$ cat src/rtl/register_bank_pkg.sv
// Shared types and helpers for the register bank: FSM state encoding and a
// constant-evaluable ceiling-log2 used to size address ports.
package register_bank_pkg;

  typedef enum logic {
    CLEAR = 1'b0,
    IDLE  = 1'b1
  } state_t;

  function automatic int clog2(input int value);
    int result;
    int v;
    result = 0;
    v      = value - 1;
    while (v > 0) begin
      result = result + 1;
      v      = v >> 1;
    end
    return result;
  endfunction

endpackage

$ cat src/rtl/register_bank_rdport.sv
// One registered read port: address mux over the bank, write-first forwarding
// of a same-edge write, and the output data/valid registers.
module register_bank_rdport
  import register_bank_pkg::*;
#(
  parameter int WIDTH  = 8,
  parameter int DEPTH  = 4,
  parameter int ADDR_W = 2
) (
  input  logic              clk,
  input  logic              i_reset,
  input  logic              i_rd_en,
  input  logic [ADDR_W-1:0] i_rd_addr,
  input  logic              i_wr_fire,
  input  logic [ADDR_W-1:0] i_wr_addr,
  input  logic [WIDTH-1:0]  i_wr_data,
  input  logic [WIDTH-1:0]  i_mem [DEPTH],
  output logic [WIDTH-1:0]  o_rd_data,
  output logic              o_rd_valid
);

  logic [WIDTH-1:0] w_rd_word;

  // A write landing on the same edge wins over the stale array contents.
  always_comb begin
    w_rd_word = i_mem[i_rd_addr];
    if (i_wr_fire && (i_wr_addr == i_rd_addr)) begin
      w_rd_word = i_wr_data;
    end
  end

  always_ff @(posedge clk) begin
    if (!i_reset) begin
      o_rd_data  <= '0;
      o_rd_valid <= 1'b0;
    end else begin
      o_rd_valid <= i_rd_en;
      if (i_rd_en) begin
        o_rd_data <= w_rd_word;
      end
    end
  end

endmodule

$ cat src/rtl/register_bank.sv
// Register bank with one write port, two registered read ports and a
// DEPTH-cycle clearing sweep that runs after reset or on clear_req.
module register_bank
  import register_bank_pkg::*;
#(
  parameter  int WIDTH  = 8,
  parameter  int DEPTH  = 4,
  localparam int ADDR_W = clog2(DEPTH)
) (
  input  logic              clk,
  input  logic              reset,
  input  logic              wr_valid,
  output logic              wr_ready,
  input  logic [ADDR_W-1:0] wr_addr,
  input  logic [WIDTH-1:0]  wr_data,
  input  logic              clear_req,
  input  logic              rd_en_a,
  input  logic [ADDR_W-1:0] rd_addr_a,
  output logic [WIDTH-1:0]  rd_data_a,
  output logic              rd_valid_a,
  input  logic              rd_en_b,
  input  logic [ADDR_W-1:0] rd_addr_b,
  output logic [WIDTH-1:0]  rd_data_b,
  output logic              rd_valid_b,
  output logic              busy
);

  state_t            r_state;
  logic [ADDR_W-1:0] r_cnt;
  logic [WIDTH-1:0]  r_mem [DEPTH];

  logic w_idle;
  logic w_wr_fire;
  logic w_rd_en_a;
  logic w_rd_en_b;

  assign w_idle    = (r_state == IDLE);
  assign busy      = (r_state == CLEAR);
  assign wr_ready  = w_idle;
  assign w_wr_fire = wr_valid && w_idle;
  assign w_rd_en_a = rd_en_a && w_idle;
  assign w_rd_en_b = rd_en_b && w_idle;

  always_ff @(posedge clk) begin
    if (!reset) begin
      r_state <= CLEAR;
      r_cnt   <= '0;
    end else begin
      unique case (r_state)
        CLEAR: begin
          if (r_cnt == ADDR_W'(DEPTH - 1)) begin
            r_state <= IDLE;
          end else begin
            r_cnt <= r_cnt + ADDR_W'(1);
          end
        end
        IDLE: begin
          if (clear_req) begin
            r_state <= CLEAR;
            r_cnt   <= '0;
          end
        end
        default: r_state <= CLEAR;
      endcase
    end
  end

  // Contents have no reset; the sweep that follows reset zeroes them.
  always_ff @(posedge clk) begin
    if (reset) begin
      if (r_state == CLEAR) begin
        r_mem[r_cnt] <= '0;
      end else if (w_wr_fire) begin
        r_mem[wr_addr] <= wr_data;
      end
    end
  end

  register_bank_rdport #(
    .WIDTH  (WIDTH),
    .DEPTH  (DEPTH),
    .ADDR_W (ADDR_W)
  ) u_rdport_a (
    .clk        (clk),
    .i_reset    (reset),
    .i_rd_en    (w_rd_en_a),
    .i_rd_addr  (rd_addr_a),
    .i_wr_fire  (w_wr_fire),
    .i_wr_addr  (wr_addr),
    .i_wr_data  (wr_data),
    .i_mem      (r_mem),
    .o_rd_data  (rd_data_a),
    .o_rd_valid (rd_valid_a)
  );

  register_bank_rdport #(
    .WIDTH  (WIDTH),
    .DEPTH  (DEPTH),
    .ADDR_W (ADDR_W)
  ) u_rdport_b (
    .clk        (clk),
    .i_reset    (reset),
    .i_rd_en    (w_rd_en_b),
    .i_rd_addr  (rd_addr_b),
    .i_wr_fire  (w_wr_fire),
    .i_wr_addr  (wr_addr),
    .i_wr_data  (wr_data),
    .i_mem      (r_mem),
    .o_rd_data  (rd_data_b),
    .o_rd_valid (rd_valid_b)
  );

endmodule

$ cat config.mk
export PLATFORM = asap7
export DESIGN_NAME = register_bank
export DESIGN_NICKNAME = d
export VERILOG_FILES = /design/src/rtl/register_bank_pkg.sv /design/src/rtl/register_bank_rdport.sv /design/src/rtl/register_bank.sv
export SDC_FILE = /design/constraint.sdc
export NUM_CORES = 1
export LEC_CHECK = 0
export ABC_AREA = 1
export BUFFER_PORTS_ARGS = -buffer_cell BUFx4_ASAP7_75t_R
export CAP_MARGIN = 5
export CORE_UTILIZATION = 60
export CORNER = BC
export DETAILED_ROUTE_END_ITERATION = 7
export PLACE_DENSITY = 0.83
export SETUP_SLACK_MARGIN = 30.0
export SLEW_MARGIN = 20
export SYNTH_ARGS = -nofsm -noshare
export SYNTH_HDL_FRONTEND = slang
export SYNTH_SLANG_ARGS = --single-unit
$ cat constraint.sdc
# times in ps, capacitances in fF
create_clock -name clk -period 180 [get_ports clk]
set_clock_uncertainty 5 [all_clocks]
set_input_delay 9 -clock clk [delete_from_list [all_inputs] [get_ports clk]]
set_output_delay 9 -clock clk [all_outputs]
set_load 2 [all_outputs]
* Word-level counts from Yosys, hierarchy flattened
Index checks and enable logic that the tools add are counted.
** Storage, ports and cells
- Flip-flop bits (word level) :: 53
** Cells by class
- Add/subtract/negate cells :: 1
- Magnitude comparators :: 6
- Equal/unequal tests :: 6
- Mux-type cells :: 21
- Bitwise operators :: 7
- Reductions and logical operators :: 9
** Operator list (count)
- $mux 32 :: 2
- $mux 8 :: 8
- $and 32x32->32 :: 1
- $bmux 8 s2 :: 2
- $bwmux 32 :: 1
- $demux 8 s2 :: 2
- $not 32->32 :: 1
- $ge 3x3->1 const B :: 4
- $not 2->3 :: 4
- $logic_and 1x1->1 :: 7
- $lt 3x1->1 const B :: 2
- $eq 2x2->1 :: 2
- $mux 2 :: 2
- $ne 2x2->1 const B :: 2
- $pmux 2 s2 :: 1
- $reduce_and 2->1 :: 2
- $add 2x1->2 const B :: 1
- $eq 2x2->1 const B :: 1
- $mux 1 :: 2
- $ne 2x1->1 const B :: 1
- $pmux 1 s2 :: 1
- $not 1->1 :: 1

* Depth between registers and ports, before layout
Gate-level depths: netlist of run 1.
- Depth after elaboration :: 8
- Mapped depth :: 7

* Hierarchy
Synthesis of run 1 repeated with hierarchy kept, for this count alone.
** Second synthesis, totals
- Cell total of the unflattened synthesis :: 522
- Area total of the unflattened synthesis :: 57.576 um^2
** Modules (own cells, without submodules)
- register_bank :: instances 1, cells an instance 258, area each 31.012 um^2, sequential area each 10.206 um^2
- register_bank_rdport :: instances 2, cells an instance 132, area each 13.282 um^2, sequential area each 2.624 um^2

* Worst setup path after synthesis of run 1
No wires, ideal clock.
- Path type :: reg2reg
- From :: reg r_state, in the netlist wr_ready
- To :: reg u_rdport_a.o_rd_data[7]
- Setup time :: 15.3 ps
- Data arrival time :: 144.8 ps
- Required time :: 159.7 ps
- Slack :: 14.8 ps
- Stages on the path, launching flop included :: 7
- Buffers on the path :: 2
- Period minus slack after synthesis :: 165.2 ps
- Cell sequence :: DFFHQNx1 > BUFx6f > INVx3 > NAND2x2 > BUFx3 > AO21x1 > AOI21x1
** On the way
- Cells in the longest elaborated chain, start to end :: 3
- Elaborated cells on any way between the ends :: 4
- Those cells by class :: 1 x mux; 3 x reduce/logical
** Ends and longest elaborated chain
- start: declaration :: line register_bank.sv:28 : state_t r_state;
- start signal: assignment :: line register_bank.sv:46 : r_state <= CLEAR;
- start signal: assignment :: line register_bank.sv:52 : r_state <= IDLE;
- start signal: assignment :: line register_bank.sv:59 : r_state <= CLEAR;
- $logic_and 1x1->1 :: line register_bank.sv:40 : assign w_wr_fire = wr_valid && w_idle;
- $logic_and 1x1->1 :: line register_bank_rdport.sv:27 : if (i_wr_fire && (i_wr_addr == i_rd_addr)) begin
- $mux 8 :: line register_bank_rdport.sv:27
- end signal: assignment :: line register_bank_rdport.sv:39 : o_rd_data <= w_rd_word;
- end: declaration :: line register_bank_rdport.sv:18 : output logic [WIDTH-1:0] o_rd_data,
Parallel ways exist; a longest one is shown, timed or not.
A chain may end at the register's enable or synchronous reset.

* Worst setup path after layout of run 1
- From :: reg r_state, in the netlist wr_ready
- To :: reg r_mem[5] (netlist name)
** On the way
- Cells in the longest elaborated chain, start to end :: 3
- Elaborated cells on any way between the ends :: 4
- Those cells by class :: 1 x eq/ne; 1 x mux; 2 x reduce/logical
** Ends and longest elaborated chain
- $logic_and 1x1->1 :: line register_bank.sv:40
- $ne 2x1->1 (no line)
- $reduce_and 2->1 (no line)
- end signal: indexed assignment :: line register_bank.sv:74 : r_mem[wr_addr] <= wr_data;
- end: declaration :: line register_bank.sv:30 : logic [WIDTH-1:0] r_mem [DEPTH];
Parallel ways exist; a longest one is shown, timed or not.

==> impl_metrics.env, run 1 <==
export IMPL_seq_area_um2=15.5
export IMPL_wl_per_cell_um=2.05
export IMPL_yosysTopAreaCell="DFFHQNx1"
export IMPL_syn_num_nets=434
export IMPL_vias=3805
export IMPL_clockBufferDepth=2
export IMPL_cts_made_buffers=5
export IMPL_synth_cells=414
export IMPL_cp_max_fo=7
export IMPL_syn_avg_cell_area_um2=0.121
export IMPL_setup_viol=0
export IMPL_core_area_um2=80.8
export IMPL_crit_buf_inv=3
export IMPL_portBuffers=39
export IMPL_layout_nets=509
export IMPL_grt_max_degree=20
export IMPL_worstPathArrival_ps=193
export IMPL_ios=40
export IMPL_pwr_share_clk=0.277
export IMPL_clockRootBuffer="BUFx2"
export IMPL_drtIter0Drc=87
export IMPL_clk_pin_slew_worst_paths_ps=40
export IMPL_ant_nets=0
export IMPL_worst_path_most_repeated_cell="INVx2"
export IMPL_crit_chain="BUFx6f, OA21x2, INVx2, NOR2x1, NAND2x2, INVx2, OAI21x1"
export IMPL_power_switching_mw=0.364
export IMPL_dp_hpwl_um=796
export IMPL_final_util=0.742
export IMPL_hold_viol_final=0
export IMPL_fp_dieArea_um2=124
export IMPL_ir_drop_mv=7.00
export IMPL_startpoint_type="flop"
export IMPL_yosysUniqueCellTypes=27
export IMPL_critPathKind="flop to flop"
export IMPL_slew_violations=0
export IMPL_final_min_clock_period_ps=163
export IMPL_ys_flop_type="DFFHQNx1"
export IMPL_die_w_um=11.1
export IMPL_ys_async_sr_fraction=0
export IMPL_gp_congestion=0.579
export IMPL_critPathTopFamily="flip-flops"
export IMPL_insertedDiodeCount=0
export IMPL_power_density_nw_per_um2=19000
export IMPL_crit_required_ps=209
export IMPL_synth_most_common_cell="DFFHQNx1"
export IMPL_synthTopCellsByCount="DFFHQNx1, INVx1, AOI21x1, NAND2x1, OAI21x1"
export IMPL_hold_class="input pin to flop"
export IMPL_htree_levels=2
export IMPL_yosysTopAreaCellShare=0.309
export IMPL_cp_slowest_cell="DFFHQNx2"
export IMPL_area_growth_pct=20.1
export IMPL_start_util=0.618
export IMPL_rows=33
export IMPL_synth_seq_cells=53
export IMPL_grt_pass1_wl_um=1800
export IMPL_synth_area_um2=50.0
export IMPL_p_seq_frac=0.460
export IMPL_rsz0062_at_grt="true"
export IMPL_total_power_mw=1.14
export IMPL_slew_headroom=0.671
export IMPL_grt_pass1_vias=3585
export IMPL_ys_warn_count=1
export IMPL_drc=0
export IMPL_seq_area_frac_synth=0.309
export IMPL_slowest_delay_ps=48
export IMPL_cts_tree="built"
export IMPL_status="finished, final reports clean"
export IMPL_clk_latency_ps=45
export IMPL_cap_violations=0
export IMPL_nFillCells=397
export IMPL_power_leakage_nw=37.5
export IMPL_endpoint_kind="flop"
export IMPL_overflow=0
export IMPL_drt_wl_total_um=1140
export IMPL_ys_top_cells_by_area="DFFHQNx1, AOI21x1, OAI21x1"
export IMPL_die_h_um=11.1
export IMPL_worst_pin_slew_ps=105
export IMPL_post_route_period_util=0.908
export IMPL_fmax_mhz=6120
export IMPL_p_int_mw=0.774
export IMPL_multi_input_area_um2=30.5
export IMPL_viasPerCell=6.84
export IMPL_firstDrtPassIters=3
export IMPL_track_usage=0.116
export IMPL_drive_gt1_frac=0.310
export IMPL_cts_sinks=53
export IMPL_setup_tns_ps=0
export IMPL_p_comb_frac=0.264
export IMPL_swShare=0.320
registers in the layout (all words and copies together) (netlist names):
register and cells:
r_cnt 2, r_mem 32, u_rdport_a.o_rd_data 8, u_rdport_a.o_rd_valid 1, u_rdport_b.o_rd_data 8, u_rdport_b.o_rd_valid 1, wr_ready 1
tightest hold or removal path: cells and delay by family:
family                 cells  cell delay [ps]
buffers and inverters      2               29
and+or+nand+nor            1               14
AOI/OAI and AO/OA          2               14
per-stage QoR:
step | cells | hold slack [ps] | setup slack [ps] | area (um^2)
2_1_floorplan | 414 | 4.23 | 18.3 | 50.3
3_3_place_gp | 505 | 26.9 | 3.42 | 54.4
3_5_place_dp | 505 | 27.0 | 0.992 | 54.4
4_1_cts | 553 | 0.192 | 15.0 | 59.6
5_1_grt | 556 | 0.644 | 10.3 | 60.0
6_report | 556 | 1.16 | 16.6 | 60.0
placed cells by master, fill, tap and decap left out:
cell      Yosys  final
AND2x2        4      3
AND2x4        1      2
AND3x1       25     22
AND3x4        1      4
AO21x1       24     24
AOI21x1      49     49
BUFx12        0      1
BUFx12f       1      1
BUFx2         5     32
BUFx24        0      1
BUFx3         9     14
BUFx4         0     39
BUFx4f        2      1
BUFx6f        4      5
DFFHQNx1     53     52
DFFHQNx2      0      1
INVx1        50     49
INVx2         6      7
INVx3         1      1
INVx5         0      1
INVx6         0      1
NAND2x1      47     43
NAND2x2       2      7
NAND3x2       2      2
NOR2x1       42     42
NOR2x2        5      5
OA21x2       20     20
OAI21x1      44     44
OAI22x1      10     10
OR2x2         2      2
OR4x1         1      1
XNOR2x2       2      2
XOR2x1        2      2
power groups by stage:
stage | clock network (mW) | registers [mW] | logic [mW]
3_3_place_gp | 0 | 0.541 | 0.257
6_report | 0.315 | 0.524 | 0.300
3_5_place_dp | 0 | 0.542 | 0.259
2_1_floorplan | 0 | 0.535 | 0.220
4_1_cts | 0.316 | 0.523 | 0.294
5_1_grt | 0.325 | 0.526 | 0.311
path summary, 6_finish.rpt:
kind                                 start   endpoint  slack [ps]  cells past startpoint
worst min-delay path            wr_data[1]  r_mem[25]           1                      5
worst min register to register   r_mem[21]  r_mem[21]          32                      1
worst max-delay path              wr_ready   r_mem[5]          17                      7
worst max register to register    wr_ready   r_mem[5]          17                      7
timing repair:
item	4_1_cts	5_1_grt
hold endpoints to repair	46	0
cloned	2	1
endpoints found under the setup margin	55	53
resized for setup	19	2
pin swaps	13	4
setup buffers	11	2
hold buffers	27	0
per-layer routing:
metal | GRT usage | wire length [um] | up-vias | part of all wire
M7 | 0 | 0 | - | 0
M6 | 0 | 0 | 0 | 0
M5 | 0.0217 | 30 | 0 | 0.026
M4 | 0.0206 | 119 | 31 | 0.10
M3 | 0.258 | 608 | 253 | 0.53
M2 | 0.257 | 384 | 2024 | 0.34
M1 | - | - | 1497 | -
kinds of logic after synthesis:
kind of cell              share of synthesized area
AOI/OAI and AO/OA                             0.329
and+or+nand+nor                               0.251
buffers and inverters                        0.0969
DFF                                           0.309
xor gates and xnor gates                     0.0134
final cells by class:
cell class                 instances  share of cell area
clock buffer                       7              0.0172
timing repair buffer              87               0.138
tap                               66              0.0321
sequential                        53               0.258
inverter                          57              0.0442
clock inverter                     1             0.00194
timing repair inverter             1             0.00121
multi-input combinational        284               0.508
Note: power is estimated with default switching activity, not from simulation.
==> run 2: changes to the inputs <==
--- a/config.mk
+++ b/config.mk
@@ -12,6 +12,7 @@
 export CORNER = BC
 export DETAILED_ROUTE_END_ITERATION = 7
 export PLACE_DENSITY = 0.83
+export RECOVER_POWER = 100
 export SETUP_SLACK_MARGIN = 30.0
 export SLEW_MARGIN = 20
 export SYNTH_ARGS = -nofsm -noshare
==> run 2 against run 1 <==
  * Combinational power down 1%
  * Critical path depth down 4
  * Worst hold slack worse by 0.54 ps
  * Die area unchanged
  * Routed wire length up 0.18%
  * Setup slack worse by 4.2 ps
  * Final cell count unchanged
  * Via count down 0.21%
  * Clock power about the same
  * Total power down 0.29%
  * Sequential share of layout area up 0.15 points
  * Sequential power about the same
  * Critical path type is now flop to primary output
  * Critical endpoint is now wr_ready
  * Largest cell class unchanged
  * Highest routed layer unchanged
==> impl_metrics.env, run 2 (synthesis results as in run 1) <==
export IMPL_clockRootBuffer="BUFx2"
export IMPL_viasPerCell=6.83
export IMPL_htree_levels=2
export IMPL_place_ws_ps=0.992
export IMPL_area_growth_pct=19.4
export IMPL_grt_max_degree=20
export IMPL_dpl_cell_area_um2=54.4
export IMPL_final_common_cell="DFFHQNx1"
export IMPL_gp_congestion=0.579
export IMPL_nFillCells=407
export IMPL_ff2ff_setup_slack_ps=14
export IMPL_drt_wl_total_um=1140
export IMPL_setup_viol=0
export IMPL_wl_per_cell_um=2.06
export IMPL_power_leakage_nw=37.0
export IMPL_regMostFlops="r_mem"
export IMPL_slew_headroom=0.668
export IMPL_endpoint_kind="primary output"
export IMPL_insertedDiodeCount=0
export IMPL_cap_violations=0
export IMPL_multi_input_area_um2=30.3
export IMPL_hold_viol_final=0
export IMPL_core_area_um2=80.8
export IMPL_layout_nets=509
export IMPL_start_util=0.618
export IMPL_drtIter0Drc=72
export IMPL_clockBufferDepth=2
export IMPL_track_usage=0.116
export IMPL_cp_max_fo=7
export IMPL_die_w_um=11.1
export IMPL_crit_required_ps=166
export IMPL_firstDrtPassIters=4
export IMPL_holdPathStages=4
export IMPL_cts_sinks=53
export IMPL_setup_tns_ps=0
export IMPL_mostFrequentLayoutCells="DFFHQNx1, INVx1, AOI21x1"
export IMPL_largestRegisters="r_mem x32, u_rdport_a.o_rd_data x8, u_rdport_b.o_rd_data x8"
export IMPL_reg2reg_from="wr_ready"
export IMPL_largest_reg_flops=32
export IMPL_die_h_um=11.1
export IMPL_power_density_nw_per_um2=19000
export IMPL_grt_pass1_vias=3585
export IMPL_cts_made_buffers=5
export IMPL_cts_tree="built"
export IMPL_critPathKind="flop to primary output"
export IMPL_m2Wirelength_um=398
export IMPL_status="finished, final reports clean"
export IMPL_seq_area_um2=15.5
export IMPL_hold_class="input pin to flop"
export IMPL_ant_nets=0
export IMPL_rows=33
export IMPL_final_min_clock_period_ps=168
export IMPL_postLayoutCellArea_um2=59.7
export IMPL_ios=40
export IMPL_r2r_cells=5
export IMPL_vias=3797
export IMPL_drc=0
export IMPL_r2r_end="r_mem[18]"
export IMPL_fp_dieArea_um2=124
export IMPL_dr_wl_m4_um=106
export IMPL_hold_end="r_mem[22]"
export IMPL_rsz0062_at_grt="true"
export IMPL_dp_hpwl_um=796
export IMPL_ir_drop_mv=7.03
export IMPL_overflow=0
export IMPL_fmax_mhz=5970
export IMPL_post_route_period_util=0.931
export IMPL_portBuffers=39
export IMPL_worst_pin_slew_ps=106
export IMPL_drive_gt1_frac=0.304
export IMPL_slew_violations=0
export IMPL_startpoint_type="flop"
export IMPL_grt_pass1_wl_um=1800
export IMPL_fin_ws_ps=12.4
export IMPL_min_delay_start="wr_addr[1]"
export IMPL_clk_pin_slew_worst_paths_ps=39
export IMPL_worstPathArrival_ps=154
export IMPL_wl_m3_um=608
export IMPL_clk_latency_ps=45
run 2: area by class of cell:
cell class,instances,area share
clock buffer,7,0.0174
clock inverter,1,0.00196
inverter,57,0.0435
multi-input combinational,284,0.508
sequential,53,0.259
tap,66,0.0323
timing repair buffer,87,0.137
timing repair inverter,1,0.00122
run 2: repair_timing:
action | CTS | global route
endpoints found under the hold margin | 46 | 0
setup buffers | 11 | 2
resized for setup | 19 | 2
gates cloned | 2 | 1
hold buffers | 27 | 0
endpoints found under the setup margin | 55 | 53
pin swaps | 13 | 4
run 2: worst max path at each step:
stage,start,to,slack [ps],cells past startpoint
2_1_floorplan,wr_ready,u_rdport_a.o_rd_data[0],18,6
3_3_place_gp,wr_ready,r_cnt[0],3,5
3_5_place_dp,wr_ready,r_cnt[0],1,5
4_1_cts,wr_ready,r_mem[5],15,7
5_1_grt,wr_ready,wr_ready,8,3
6_report,wr_ready,wr_ready,12,3
run 2: per-layer routing:
metal | GRT usage | part of all wire
M3 | 0.258 | 0.53
M4 | 0.0206 | 0.093
M2 | 0.257 | 0.35
M5 | 0.0217 | 0.025
M6 | 0 | 0
M7 | 0 | 0
run 2: where the power goes:
part           switching (mW)  total, mW  internal [mW]
combinational           0.172      0.296          0.124
sequential             0.0324      0.524          0.491
clock                   0.159      0.316          0.157
total                   0.363       1.14          0.772
run 2: worst max-delay path, cell delays in order (launching register included):
cell and delay, ps:
DFFHQNx2 48, BUFx6f 18, INVx2 16, BUFx4 25
run 2: metrics by stage:
stage | util | total power, mW | instances | hold slack [ps]
2_1_floorplan | - | 0.756 | 414 | 4.23
3_3_place_gp | 0.673 | 0.798 | 505 | 26.9
3_5_place_dp | 0.673 | 0.801 | 505 | 27.0
4_1_cts | 0.738 | 1.13 | 553 | 0.192
5_1_grt | 0.738 | 1.16 | 556 | 0.644
6_report | 0.738 | 1.14 | 556 | 0.613
